[src/rtl/mouse_pkg.sv]
// Shared definitions for the PS/2 mouse tracker: status-byte bit positions,
// the decoded packet held between pipeline stages, and movement decode.
package mouse_pkg;

    localparam int BTN_L   = 0;
    localparam int BTN_R   = 1;
    localparam int BTN_M   = 2;
    localparam int ALWAYS1 = 3;
    localparam int XSIGN   = 4;
    localparam int YSIGN   = 5;
    localparam int XOVF    = 6;
    localparam int YOVF    = 7;

    typedef struct packed {
        logic l, r, m, good;
        logic signed [8:0] dx, dy;
    } mouse_pkt_t;

    // An overflowed axis reports a meaningless byte, so pin it to the extreme
    // of the 9-bit range in the reported direction.
    function automatic logic signed [8:0] decode_delta(
        input logic       sign,
        input logic       ovf,
        input logic [7:0] mag
    );
        logic signed [8:0] d;
        if (ovf) begin
            d = sign ? 9'sh100 : 9'sh0FF;
        end else begin
            d = {sign, mag};
        end
        return d;
    endfunction

endpackage

[src/rtl/mouse_axis_accum.sv]
// One cursor axis: integrates a signed delta into a position clamped to
// 0..MAX-1, with a centre request taking priority over the update.
module mouse_axis_accum #(
    parameter int MAX    = 160,
    parameter int POS_W  = 10,
    parameter bit INVERT = 1'b0
) (
    input  logic                    clk_sys,
    input  logic                    rst_n,
    input  logic signed [8:0]       delta_i,
    input  logic                    upd_i,
    input  logic                    centre_i,
    output logic        [POS_W-1:0] pos_o
);

    localparam logic        [POS_W-1:0] CENTRE = POS_W'(MAX / 2);
    localparam logic signed [POS_W+1:0] HI     = (POS_W + 2)'(MAX - 1);

    logic        [POS_W-1:0] pos_q, pos_d;
    logic signed [POS_W+1:0] pos_ext, delta_ext, sum;

    always_comb begin
        pos_ext   = $signed({2'b00, pos_q});
        delta_ext = {{(POS_W - 7){delta_i[8]}}, delta_i};
        sum       = INVERT ? (pos_ext - delta_ext) : (pos_ext + delta_ext);
        pos_d     = pos_q;
        if (centre_i) begin
            pos_d = CENTRE;
        end else if (upd_i) begin
            if (sum < 0) begin
                pos_d = '0;
            end else if (sum > HI) begin
                pos_d = HI[POS_W-1:0];
            end else begin
                pos_d = sum[POS_W-1:0];
            end
        end
    end

    always_ff @(posedge clk_sys or negedge rst_n) begin
        if (!rst_n) begin
            pos_q <= CENTRE;
        end else begin
            pos_q <= pos_d;
        end
    end

    assign pos_o = pos_q;

endmodule

[src/rtl/mouse_tracker.sv]
// PS/2 mouse packet tracker: validates packets, decodes buttons and movement,
// and maintains a clamped absolute cursor position (x right, y down).
module mouse_tracker
    import mouse_pkg::*;
#(
    parameter int MAX_X = 160,
    parameter int MAX_Y = 120,
    parameter int POS_W = 10
) (
    input  logic             clk_sys,
    input  logic             rst_n,
    input  logic             ps2pkt_vld,
    input  logic [23:0]      ps2pkt_data,
    input  logic             centre_req,
    output logic [POS_W-1:0] mouse_x,
    output logic [POS_W-1:0] mouse_y,
    output logic             btn_l,
    output logic             btn_r,
    output logic             btn_m,
    output logic             pos_vld,
    output logic             pkt_err,
    output logic [7:0]       err_cnt
);

    mouse_pkt_t s1_pkt_q, s1_pkt_d;
    logic       s1_vld_q;
    logic [2:0] btn_q;
    logic       pos_vld_q, pkt_err_q;
    logic [7:0] err_cnt_q;
    logic       upd, bad;

    always_comb begin
        s1_pkt_d      = '0;
        s1_pkt_d.l    = ps2pkt_data[BTN_L];
        s1_pkt_d.r    = ps2pkt_data[BTN_R];
        s1_pkt_d.m    = ps2pkt_data[BTN_M];
        s1_pkt_d.good = ps2pkt_data[ALWAYS1];
        s1_pkt_d.dx   = decode_delta(ps2pkt_data[XSIGN], ps2pkt_data[XOVF], ps2pkt_data[15:8]);
        s1_pkt_d.dy   = decode_delta(ps2pkt_data[YSIGN], ps2pkt_data[YOVF], ps2pkt_data[23:16]);
    end

    assign upd = s1_vld_q &  s1_pkt_q.good;
    assign bad = s1_vld_q & ~s1_pkt_q.good;

    always_ff @(posedge clk_sys or negedge rst_n) begin
        if (!rst_n) begin
            s1_vld_q  <= 1'b0;
            s1_pkt_q  <= '0;
            btn_q     <= '0;
            pos_vld_q <= 1'b0;
            pkt_err_q <= 1'b0;
            err_cnt_q <= '0;
        end else begin
            s1_vld_q <= ps2pkt_vld;
            if (ps2pkt_vld) begin
                s1_pkt_q <= s1_pkt_d;
            end
            pos_vld_q <= upd;
            pkt_err_q <= bad;
            if (upd) begin
                btn_q <= {s1_pkt_q.m, s1_pkt_q.r, s1_pkt_q.l};
            end
            if (bad && err_cnt_q != 8'hFF) begin
                err_cnt_q <= err_cnt_q + 8'd1;
            end
        end
    end

    // PS/2 reports +y as up while the screen grows downward, hence INVERT on y.
    mouse_axis_accum #(
        .MAX   (MAX_X),
        .POS_W (POS_W),
        .INVERT(1'b0)
    ) u_acc_x (
        .clk_sys (clk_sys),
        .rst_n   (rst_n),
        .delta_i (s1_pkt_q.dx),
        .upd_i   (upd),
        .centre_i(centre_req),
        .pos_o   (mouse_x)
    );

    mouse_axis_accum #(
        .MAX   (MAX_Y),
        .POS_W (POS_W),
        .INVERT(1'b1)
    ) u_acc_y (
        .clk_sys (clk_sys),
        .rst_n   (rst_n),
        .delta_i (s1_pkt_q.dy),
        .upd_i   (upd),
        .centre_i(centre_req),
        .pos_o   (mouse_y)
    );

    assign btn_l   = btn_q[0];
    assign btn_r   = btn_q[1];
    assign btn_m   = btn_q[2];
    assign pos_vld = pos_vld_q;
    assign pkt_err = pkt_err_q;
    assign err_cnt = err_cnt_q;

endmodule

[config.mk]
export PLATFORM = asap7
export DESIGN_NAME = mouse_tracker
export DESIGN_NICKNAME = d
export VERILOG_FILES = /design/src/rtl/mouse_pkg.sv /design/src/rtl/mouse_axis_accum.sv /design/src/rtl/mouse_tracker.sv
export SDC_FILE = /design/constraint.sdc
export NUM_CORES = 1
export LEC_CHECK = 0
export BUFFER_PORTS_ARGS = -buffer_cell BUFx2_ASAP7_75t_R
export CAP_MARGIN = 20
export CORE_MARGIN = 1
export CORE_UTILIZATION = 48
export CORNER = TC
export CTS_CLUSTER_DIAMETER = 10
export CTS_CLUSTER_SIZE = 8
export DETAILED_ROUTE_END_ITERATION = 6
export PLACE_DENSITY_LB_ADDON = 0.3
export REMOVE_ABC_BUFFERS = 1
export SLEW_MARGIN = 10
export SYNTH_ARGS = -nofsm -noshare
export SYNTH_HDL_FRONTEND = slang
export SYNTH_SLANG_ARGS = --single-unit
[constraint.sdc]
# times in ps, capacitances in fF
create_clock -name clk_sys -period 966 [get_ports clk_sys]
set_input_delay 193.2 -clock clk_sys [delete_from_list [all_inputs] [get_ports clk_sys]]
set_output_delay 193.2 -clock clk_sys [all_outputs]
set_load 1 [all_outputs]
==> results of run 1 <==
==> logic make-up after synthesis <==
group / synth area share
xor+xnor: 0.0719
flops: 0.392
fa+ha+maj: 0.0296
compound gates: 0.270
buf+inv: 0.0722
other cells: 0.00177
simple gates: 0.162
==> final cells by class <==
class / count / area [µm²] / share of cell area
clock buffer: 7 / 0.773 / 0.0134
multi-input combinational: 228 / 26.3 / 0.457
sequential: 51 / 19.3 / 0.336
tie: 56 / 2.45 / 0.0425
timing repair buffer: 55 / 4.01 / 0.0696
clock inverter: 1 / 0.117 / 0.00203
tap: 74 / 2.16 / 0.0375
inverter: 51 / 2.43 / 0.0423
==> cell usage after synthesis (all sizes together), types with 8 or more instances <==
cell,number,area (µm²)
AND3,8,0.700
AND2,18,1.57
INV,51,2.43
AO21,29,2.54
OR2,8,0.700
BUF,15,1.12
DFFASRHQN,51,19.3
OA21,12,1.22
OR3,10,0.875
XNOR2,17,2.74
OA211,20,2.33
OAI21,9,1.05
NOR2,11,0.962
NAND2,17,1.49
MAJ,8,1.05
==> metrics by stage <==
step | setup slack (ps) | power [mW] | hold slack [ps] | utilization
after floorplan | 617 | 0.137 | 57.0 | -
after global placement | 593 | 0.155 | 61.2 | 0.562
after detailed placement | 589 | 0.156 | 62.0 | 0.562
after CTS | 569 | 0.190 | 60.3 | 0.571
after global routing | 561 | 0.197 | 61.7 | 0.571
final | 570 | 0.190 | 59.6 | 0.571
==> sequential cells by signal (all words and copies together), names as in the netlist <==
name / count
s1_pkt_q: 22
err_cnt: 8
u_acc_x.pos_o: 8
u_acc_y.pos_o: 7
btn_q: 3
pkt_err: 1
pos_vld: 1
s1_vld_q: 1
==> metal layers <==
layer	up-vias	wire length (µm)	GRT usage
M5	0	40	0.0272
M6	0	0	0
M1	1345	-	-
M7	-	0	0
M2	1963	368	0.199
M3	264	454	0.154
M4	47	103	0.0218
==> how the worst max path moves through the flow <==
| stage | from | end | slack, ps | cells past startpoint |
|---|---|---|---|---|
| floorplan | u_acc_x.pos_o[0] | u_acc_x.pos_o[0] | 617 | 8 |
| global placement | ps2pkt_vld | s1_pkt_q[2] | 593 | 3 |
| detailed placement | ps2pkt_vld | s1_pkt_q[6] | 589 | 3 |
| CTS | u_acc_x.pos_o[2] | mouse_x[2] | 569 | 2 |
| global route | u_acc_x.pos_o[2] | mouse_x[2] | 561 | 2 |
| finish | u_acc_x.pos_o[2] | mouse_x[2] | 570 | 2 |
==> where the power goes <==
part,internal (mW),switching (mW)
Clock,0.0148,0.0213
Combinational,0.0413,0.0396
Sequential,0.0611,0.0122
==> cells in the final DEF, fill, tap and decap left out, drive strengths merged, types with 3 or more instances in the layout <==
cell	instances
XNOR2	17
BUF	62
XOR2	5
NAND2	17
INV	52
OR3	10
AND4	4
OA21	12
OR4	4
AND3	8
TIEHI	51
NOR2	11
MAJ	8
OR2	8
OA31	3
NAND3	4
TIELO	5
AO21	29
AO221	7
AND2	18
DFFASRHQN	51
OAI21	9
AOI21	6
OA211	20
AOI22	7
OA22	3
==> worst max-delay path: stages, from the launching register on <==
cell and delay, ps:
DFFASRHQNx1 82, INVx1 33, BUFx2 28
==> out/qor.yml, run 1 <==
status: "completed"
io_pins: 61
ir_drop_uv: 1100
whs_endpoint: "err_cnt[7]"
hold_depth: 1
cts_htree_levels: 2
coreArea_um2: 101
drv_cap: 0
antennaDiodeCount: 0
fp-row-count: 37
start_kind: "flop"
arrival_ps: 203
dpl_cell_area_um2: 56.7
synth_ff_type: "DFFASRHQNx1"
synth.avg_cell_area_um2: 0.142
crit_fanout: 4
cts-root-buf: "BUFx2"
synth_area_um2: 49.3
crit_type: "reg2out"
synth-async-reset-ratio: 1.00
ant_nets: 0
clk_latency_ps: 60
drive_gt1_frac: 0.381
cts_tree: "done"
place_inst: 515
synth_cell_type_count: 42
via_per_inst: 6.92
grt_pass1_vias: 3313
die-height_um: 12.1
ys_warn_count: 1
routed_wl_um: 967
nNetsFinal: 478
maxSlewHeadroom: 0.165
min_from: "err_cnt[6]"
r2r_slack_ps: 590
rsz0062_at_grt: "false"
clock_sinks: 51
fin_crit_ps: 396
clockBufferDepth: 2
grt_max_degree: 52
period_share: 0.410
hold_viol: 0
synthCells: 347
fmax_mhz: 2520
drc: 0
wl_per_cell_um: 1.85
place_hpwl_um: 764
finalMaxSlewViolations: 0
crit_required_ps: 773
setup_violations: 0
fin_skew_ps: 6.25
path_clk_slew_ps: 50
firstDrtPassIters: 4
die_area_um2: 147
hold_buffers: 0
port_buffers: 55
num_vias: 3619
post-cts-setup-buffers: 0
stdcell_area_um2: 57.6
first_iter_violations: 135
final_cells: 523
ys_ff_latch: 51
gp_congestion: 0.607
cts_resized: 0
rr_endpoint: "u_acc_x.pos_o[0]"
p_per_area_mw_per_mm2: 3300
reg2reg_from: "u_acc_x.pos_o[0]"
grt_use_total: 0.0813
start_util: 0.489
grt-ovfl-total: 0
crit_path_end_kind: "primary output"
worst_pin_slew_ps: 267
reg2regPathDepth: 8
die_w_um: 12.1
final.setup.tns_ps: 0
p_leak_nw: 38.2
area_growth_syn_to_layout_pct: 16.8
cts-buffers-inserted: 5
grt_pass1_wl_um: 1570
yosysSeqAreaShare: 0.392
n_fill_cell: 537
hp-class: "reg2reg"
Power figures use the tool's default switching activity.
==> run 2, diff against run 1 <==
==> constraint.sdc (replaced) <==
# times in ps, capacitances in fF
create_clock -name clk_sys -period 350 [get_ports clk_sys]
set_input_delay 70 -clock clk_sys [delete_from_list [all_inputs] [get_ports clk_sys]]
set_output_delay 70 -clock clk_sys [all_outputs]
set_load 1 [all_outputs]
==> run 2 against run 1 <==
Against the previous run:
- clock power increased by 120%
- hold slack got worse by 40 ps
- final cell count increased by 4.4%
- setup slack got worse by 570 ps
- combinational power rose to 3.0 times the previous value
- total power grew to 2.7 times the previous value
- first-iteration DRC count fell by 37%
- count of clock-buffer cells in the layout shrank 1
- design area is 3.1% higher
- utilization up 1.7 points
- global-route usage grew 0.18 points
- via count up 2.8%
- critical path type is now reg2reg
==> out/qor.yml, run 2 (same netlist as run 1, synthesis figures left out) <==
seq_area_um2: 19.3  # unchanged
p_int_uw: 316  # was 117 µW
dpl_cell_area_um2: 58.5  # was 56.7 µm²
min_from: "ps2pkt_vld"  # was err_cnt[6]
coreArea_um2: 101  # unchanged
path_clk_slew_ps: 48  # was 50 ps
fin_crit_ps: 348
die-height_um: 12.1  # unchanged
cts_tree: "done"  # unchanged
num_vias: 3720  # was 3,619
route.m4.wl_um: 98  # was 103 µm
grt_util_m3: 0.166  # was 0.154
maxSlewHeadroom: 0.481  # was 0.165
largest_register: "s1_pkt_q"  # unchanged
die_area_um2: 147  # unchanged
fp-row-count: 37  # unchanged
clockBufferDepth: 2  # unchanged
ir_drop_uv: 2490  # was 1100 µV
critPathLaunch: "s1_pkt_q[0]"  # was u_acc_x.pos_o[2]
swShare: 0.392  # was 0.384
hp-class: "in2reg"  # was reg2reg
post-place-ws_ps: 3.13  # was 589 ps
via_per_inst: 6.81  # was 6.92
gp_congestion: 0.555  # was 0.607
clock_sinks: 51  # unchanged
crit_required_ps: 408  # was 773 ps
fin_ws_ps: 2.02  # was 570 ps
crit_fanout: 6  # was 4
grt-busiest-layer: "M2"  # unchanged
largest_register_ffs: 22  # unchanged
post-route-util: 0.588  # was 0.571
mostFrequentLayoutCells: "BUFx2, DFFASRHQNx1, TIEHIx1, INVx1, AO21x1"  # unchanged
grt_pass1_vias: 3431  # was 3,313
rsz0062_at_grt: "true"  # was false
arrival_ps: 406  # was 203 ps
drv_cap: 0  # unchanged
ant_nets: 0  # unchanged
final_common_cell: "BUFx2"  # unchanged
grt-ovfl-total: 0  # unchanged
grt_pass1_wl_um: 1610  # was 1570 µm
period_share: 0.994
crit_path_end_kind: "flop"  # was primary output
die_w_um: 12.1  # unchanged
wl_m3_um: 484  # was 454 µm
reg2reg_from: "s1_pkt_q[0]"  # was u_acc_x.pos_o[0]
grt_use_m4: 0.0245  # was 0.0218
first_iter_violations: 85  # was 135
worst_pin_slew_ps: 166  # was 267 ps
finalHoldWorstSlack_ps: 19.5  # was 59.6 ps
fin_skew_ps: 6.41  # was 6.25 ps
setup_violations: 0  # unchanged
multi_input_area_um2: 26.3  # unchanged
place_hpwl_um: 784  # was 764 µm
drc: 0  # unchanged
grt_use_total: 0.0830  # was 0.0813
area_growth_syn_to_layout_pct: 20.4  # was 16.8%
firstDrtPassIters: 4  # unchanged
switching_power_uw: 203  # was 73.1 µW
routed_wl_um: 983  # was 967 µm
port_buffers: 55  # unchanged
clockPowerShare: 0.152  # was 0.189
start_util: 0.489  # unchanged
clk_latency_ps: 60  # about the same
finalMaxSlewViolations: 0  # unchanged
drive_gt1_frac: 0.411  # was 0.381
io_pins: 61  # unchanged
stdcell_area_um2: 59.4  # was 57.6 µm²
cts-buffers-inserted: 5  # unchanged
p_leak_nw: 40.9  # was 38.2 nW
crit_type: "reg2reg"  # was reg2out
start_kind: "flop"  # unchanged
wl_m2_um: 361  # was 368 µm
p_per_area_mw_per_mm2: 8740  # was 3300 mW/mm²
wl_per_cell_um: 1.80  # was 1.85 µm
cts_resized: 0  # unchanged
p_comb_frac: 0.471  # was 0.426
r2r_slack_ps: 2  # was 590 ps
cts-root-buf: "BUFx2"  # unchanged
antennaDiodeCount: 0  # unchanged
fmax_mhz: 2870
hold_viol: 0  # unchanged
n_fill_cell: 549  # was 537
nNetsFinal: 501  # was 478
grt_use_m2: 0.192  # was 0.199
cts_htree_levels: 2  # unchanged
grt_max_degree: 36  # was 52
seqPwrFrac: 0.377  # was 0.385
status: "completed"  # unchanged
total_power_uw: 519  # was 190 µW
[run 2: changes by cell type in the layout (fill, tap and decap cells not counted), sizes merged]
cell and change:
BUF +22, INV +1
[run 2: worst max-delay path, stage by stage (launching register included)]
cell	delay, ps
DFFASRHQNx1	73
INVx2	14
NAND2x1	13
FAx1	32
MAJx2	36
OAI21x1	20
AND4x1	23
OR5x1	54
AO222x2	46
AO221x2	34
[run 2: through the flow]
step	TNS (ps)	std cells
final	0	546
after global routing	-16.3	546
after CTS	-0.340	544
after detailed placement	0	535
after global placement	0	535
after floorplan	0	386
[run 2: per-layer routing]
layer | part of all wire | vias up
M2 | 0.37 | 2049
M6 | 0 | 0
M7 | 0 | -
M1 | - | 1390
M5 | 0.039 | 0
M3 | 0.49 | 242
M4 | 0.10 | 39
[run 2: area by class of cell]
class,instances,area share
clock inverters,2,0.00344
flip-flops and latches,51,0.326
tie cells,56,0.0413
repair buffers,78,0.101
clock buffers,6,0.00737
inverters,51,0.0410
well taps,74,0.0364
multi-input cells,228,0.443
[run 2: repair_timing]
item,4_1_cts,5_1_grt
setup endpoints to repair,2,6
setup buffers,1,2
pin swaps,0,2
hold buffers,0,0
[run 2: worst paths after layout]
check	end	depth (start not counted)
worst max-delay path	u_acc_y.pos_o[0]	9
worst min-delay path	s1_vld_q	1
worst max register to register	u_acc_y.pos_o[0]	9
worst min register to register	err_cnt[7]	1
max in group asynchronous	s1_pkt_q[17]	2
min in group asynchronous	s1_pkt_q[11]	1
[run 2: power groups by stage]
stage          logic, mW  clock network (mW)  registers (mW)
2_1_floorplan      0.177                   0           0.202
3_3_place_gp       0.240                   0           0.200
3_5_place_dp       0.242                   0           0.201
4_1_cts            0.244              0.0801           0.196
5_1_grt            0.257              0.0846           0.198
6_report           0.244              0.0789           0.196
==> run 3, diff against run 2 <==
--- a/config.mk
+++ b/config.mk
@@ -5,7 +5,6 @@
 export SDC_FILE = /design/constraint.sdc
 export NUM_CORES = 1
 export LEC_CHECK = 0
-export BUFFER_PORTS_ARGS = -buffer_cell BUFx2_ASAP7_75t_R
 export CAP_MARGIN = 20
 export CORE_MARGIN = 1
 export CORE_UTILIZATION = 48
@@ -13,6 +12,7 @@
 export CTS_CLUSTER_DIAMETER = 10
 export CTS_CLUSTER_SIZE = 8
 export DETAILED_ROUTE_END_ITERATION = 6
+export DONT_BUFFER_PORTS = 1
 export PLACE_DENSITY_LB_ADDON = 0.3
 export REMOVE_ABC_BUFFERS = 1
 export SLEW_MARGIN = 10
==> run 3 against run 2 <==
Against the previous run:
- the run now ends with setup timing unresolved
- combinational power down 7%
- die area unchanged
- total power down 1.8%
- flip-flop and latch count unchanged
- hold slack worse by 15 ps
- routed wire length up 1.6%
- count of clock-buffer cells in the layout unchanged
- fmax down 1.1%
- register-to-register slack worse by 4 ps
- design area down 5.6%
- via count down 6.8%
- largest cell class unchanged
==> out/qor.yml, run 3 (same netlist as run 1, synthesis figures left out) <==
status: "complete, but fails checks"  # was completed
violations: "setup timing"
cts-root-buf: "BUFx2"  # unchanged
clk_latency_ps: 61  # was 60 ps
start_util: 0.489  # unchanged
slowest_stage: "DFFASRHQNx1"  # unchanged
crit_fanout: 6  # unchanged
wl_per_cell_um: 2.01  # was 1.80 µm
port_buffers: 0  # was 55
post-place-ws_ps: 0.409  # was 3.13 ps
p_leak_nw: 37.2  # was 40.9 nW
antennaDiodeCount: 0  # unchanged
finalMaxSlewViolations: 0  # unchanged
grt_use_m4: 0.0277  # was 0.0245
p_int_uw: 312  # was 316 µW
die-height_um: 12.1  # unchanged
seqPwrFrac: 0.383  # was 0.377
reg2reg_from: "s1_pkt_q[0]"  # unchanged
worst_pin_slew_ps: 235  # was 166 ps
reg2regPathDepth: 9  # unchanged
grt_pass1_vias: 3224  # was 3,431
ir_drop_uv: 2580  # was 2490 µV
post-route-util: 0.555  # was 0.588
via_per_inst: 6.96  # was 6.81
n_fill_cell: 528  # was 549
clock_sinks: 51  # unchanged
arrival_ps: 409  # was 406 ps
p_per_area_mw_per_mm2: 9090  # was 8740 mW/mm²
min_from: "ps2pkt_data[2]"  # was ps2pkt_vld
dpl_cell_area_um2: 54.7  # was 58.5 µm²
gp_congestion: 0.586  # was 0.555
fin_ws_ps: -1.80  # was 2.02 ps
cts-buffers-inserted: 5  # unchanged
area_growth_syn_to_layout_pct: 13.7  # was 20.4%
cts_tree: "done"  # unchanged
cts_htree_levels: 2  # unchanged
hold_viol: 0  # unchanged
drc: 0  # unchanged
routed_wl_um: 999  # was 983 µm
largest_register: "s1_pkt_q"  # unchanged
stdcell_area_um2: 56.0  # was 59.4 µm²
mostFrequentLayoutCells: "DFFASRHQNx1, TIEHIx1, INVx1, AO21x1, BUFx3"  # was BUFx2, DFFASRHQNx1, TIEHIx1, INVx1, AO21x1
crit_path_end_kind: "flop"  # unchanged
place_hpwl_um: 762  # was 784 µm
ant_nets: 0  # unchanged
io_pins: 61  # unchanged
firstDrtPassIters: 5  # was 4
grt_max_degree: 52  # was 36
die_area_um2: 147  # unchanged
crit_required_ps: 407  # was 408 ps
hold_depth: 1  # unchanged
max_stage_delay_ps: 73  # about the same
total_power_uw: 510  # was 519 µW
grt-ovfl-total: 0  # unchanged
grt_use_m2: 0.185  # was 0.192
switching_power_uw: 198  # was 203 µW
fin_skew_ps: 8.01  # was 6.41 ps
grt_util_m3: 0.167  # was 0.166
coreArea_um2: 101  # unchanged
whs_endpoint: "s1_pkt_q[19]"  # was s1_vld_q
nNetsFinal: 453  # was 501
fin_crit_ps: 352  # was 348 ps
fp-row-count: 37  # unchanged
setup_violations: 1  # was 0
largest_register_ffs: 22  # unchanged
path_delay_family: "compound AO/OA/AOI/OAI gates"  # unchanged
p_comb_frac: 0.443  # was 0.471
clockBufferDepth: 2  # unchanged
drv_cap: 0  # unchanged
hp-class: "in2reg"  # unchanged
die_w_um: 12.1  # unchanged
path_clk_slew_ps: 46  # was 48 ps
r2r_slack_ps: -2  # was 2 ps
grt_pass1_wl_um: 1570  # was 1610 µm
crit_buf_inv: 1  # unchanged
grt_use_total: 0.0823  # was 0.0830
clockPowerShare: 0.174  # was 0.152
crit_type: "reg2reg"  # unchanged
path_cells: "INVx2, NAND2x1, FAx1, MAJx2, OAI21x1, AND4x1, OR5x1, AO222x2, AO221x2"  # unchanged
start_kind: "flop"  # unchanged
drive_gt1_frac: 0.349  # was 0.411
fmax_mhz: 2840  # was 2870 MHz
num_vias: 3467  # was 3,720
first_iter_violations: 77  # was 85
rr_endpoint: "u_acc_y.pos_o[0]"  # unchanged
rsz0062_at_grt: "true"  # unchanged
period_share: 1.01  # was 0.994
swShare: 0.388  # was 0.392
maxSlewHeadroom: 0.267  # was 0.481
grt-busiest-layer: "M2"  # unchanged
==> run 3: final cells by class <==
| cell class | count | area (µm²) | area share |
|---|---|---|---|
| sequential | 51 | 19.3 | 0.345 |
| tie | 56 | 2.45 | 0.0437 |
| timing repair buffer | 30 | 2.57 | 0.0458 |
| clock buffer | 6 | 0.569 | 0.0101 |
| multi-input combinational | 228 | 26.3 | 0.470 |
| tap | 74 | 2.16 | 0.0385 |
| clock inverter | 2 | 0.175 | 0.00312 |
| inverter | 51 | 2.45 | 0.0437 |
==> run 3: layer usage <==
| metal | wire, µm | share of wire |
|---|---|---|
| M2 | 368 | 0.37 |
| M3 | 491 | 0.49 |
| M4 | 96 | 0.096 |
| M5 | 42 | 0.042 |
| M6 | 0 | 0 |
| M7 | 0 | 0 |
==> run 3: stage by stage <==
stage / TNS, ps / std cells / hold slack [ps]
after floorplan: 0 / 386 / 43.3
after global placement: 0 / 483 / 49.6
after detailed placement: 0 / 483 / 49.8
after CTS: 0 / 495 / 3.06
after global routing: -14.6 / 498 / 0.194
final: -1.80 / 498 / 4.53
==> run 3: power by group through the flow <==
stage / clock, mW / combinational, mW / sequential [mW]
after floorplan: 0 / 0.177 / 0.202
after global placement: 0 / 0.216 / 0.200
after detailed placement: 0 / 0.218 / 0.200
after CTS: 0.0899 / 0.224 / 0.195
after global routing: 0.0947 / 0.237 / 0.197
final: 0.0887 / 0.226 / 0.195
==> run 3: how the worst max path moves through the flow <==
stage,from,endpoint,slack [ps],depth (start not counted)
3_3_place_gp,s1_pkt_q[0],u_acc_y.pos_o[0],9,9
3_5_place_dp,s1_pkt_q[0],u_acc_y.pos_o[0],0.4,9
6_report,s1_pkt_q[0],u_acc_y.pos_o[0],-2,9
4_1_cts,s1_pkt_q[0],u_acc_y.pos_o[0],2,9
5_1_grt,s1_pkt_q[0],u_acc_y.pos_o[0],-7,9
2_1_floorplan,u_acc_x.pos_o[0],u_acc_x.pos_o[0],1,8
==> run 3: worst reg2reg max path: cells and delay by family (launching register included) <==
kind            cells  stage delay, ps
compound gates      3             101
flops               1              73
fa+ha+maj           2              68
simple gates        3              94
buf+inv             1              15
==> run 3: what timing repair did <==
item | CTS | global route
endpoints found under the hold margin | 52 | 2
hold buffers | 2 | 2
gates resized for setup | 0 | 2
setup endpoints to repair | 3 | 5
setup buffers | 2 | 1
pin swaps | 4 | 3
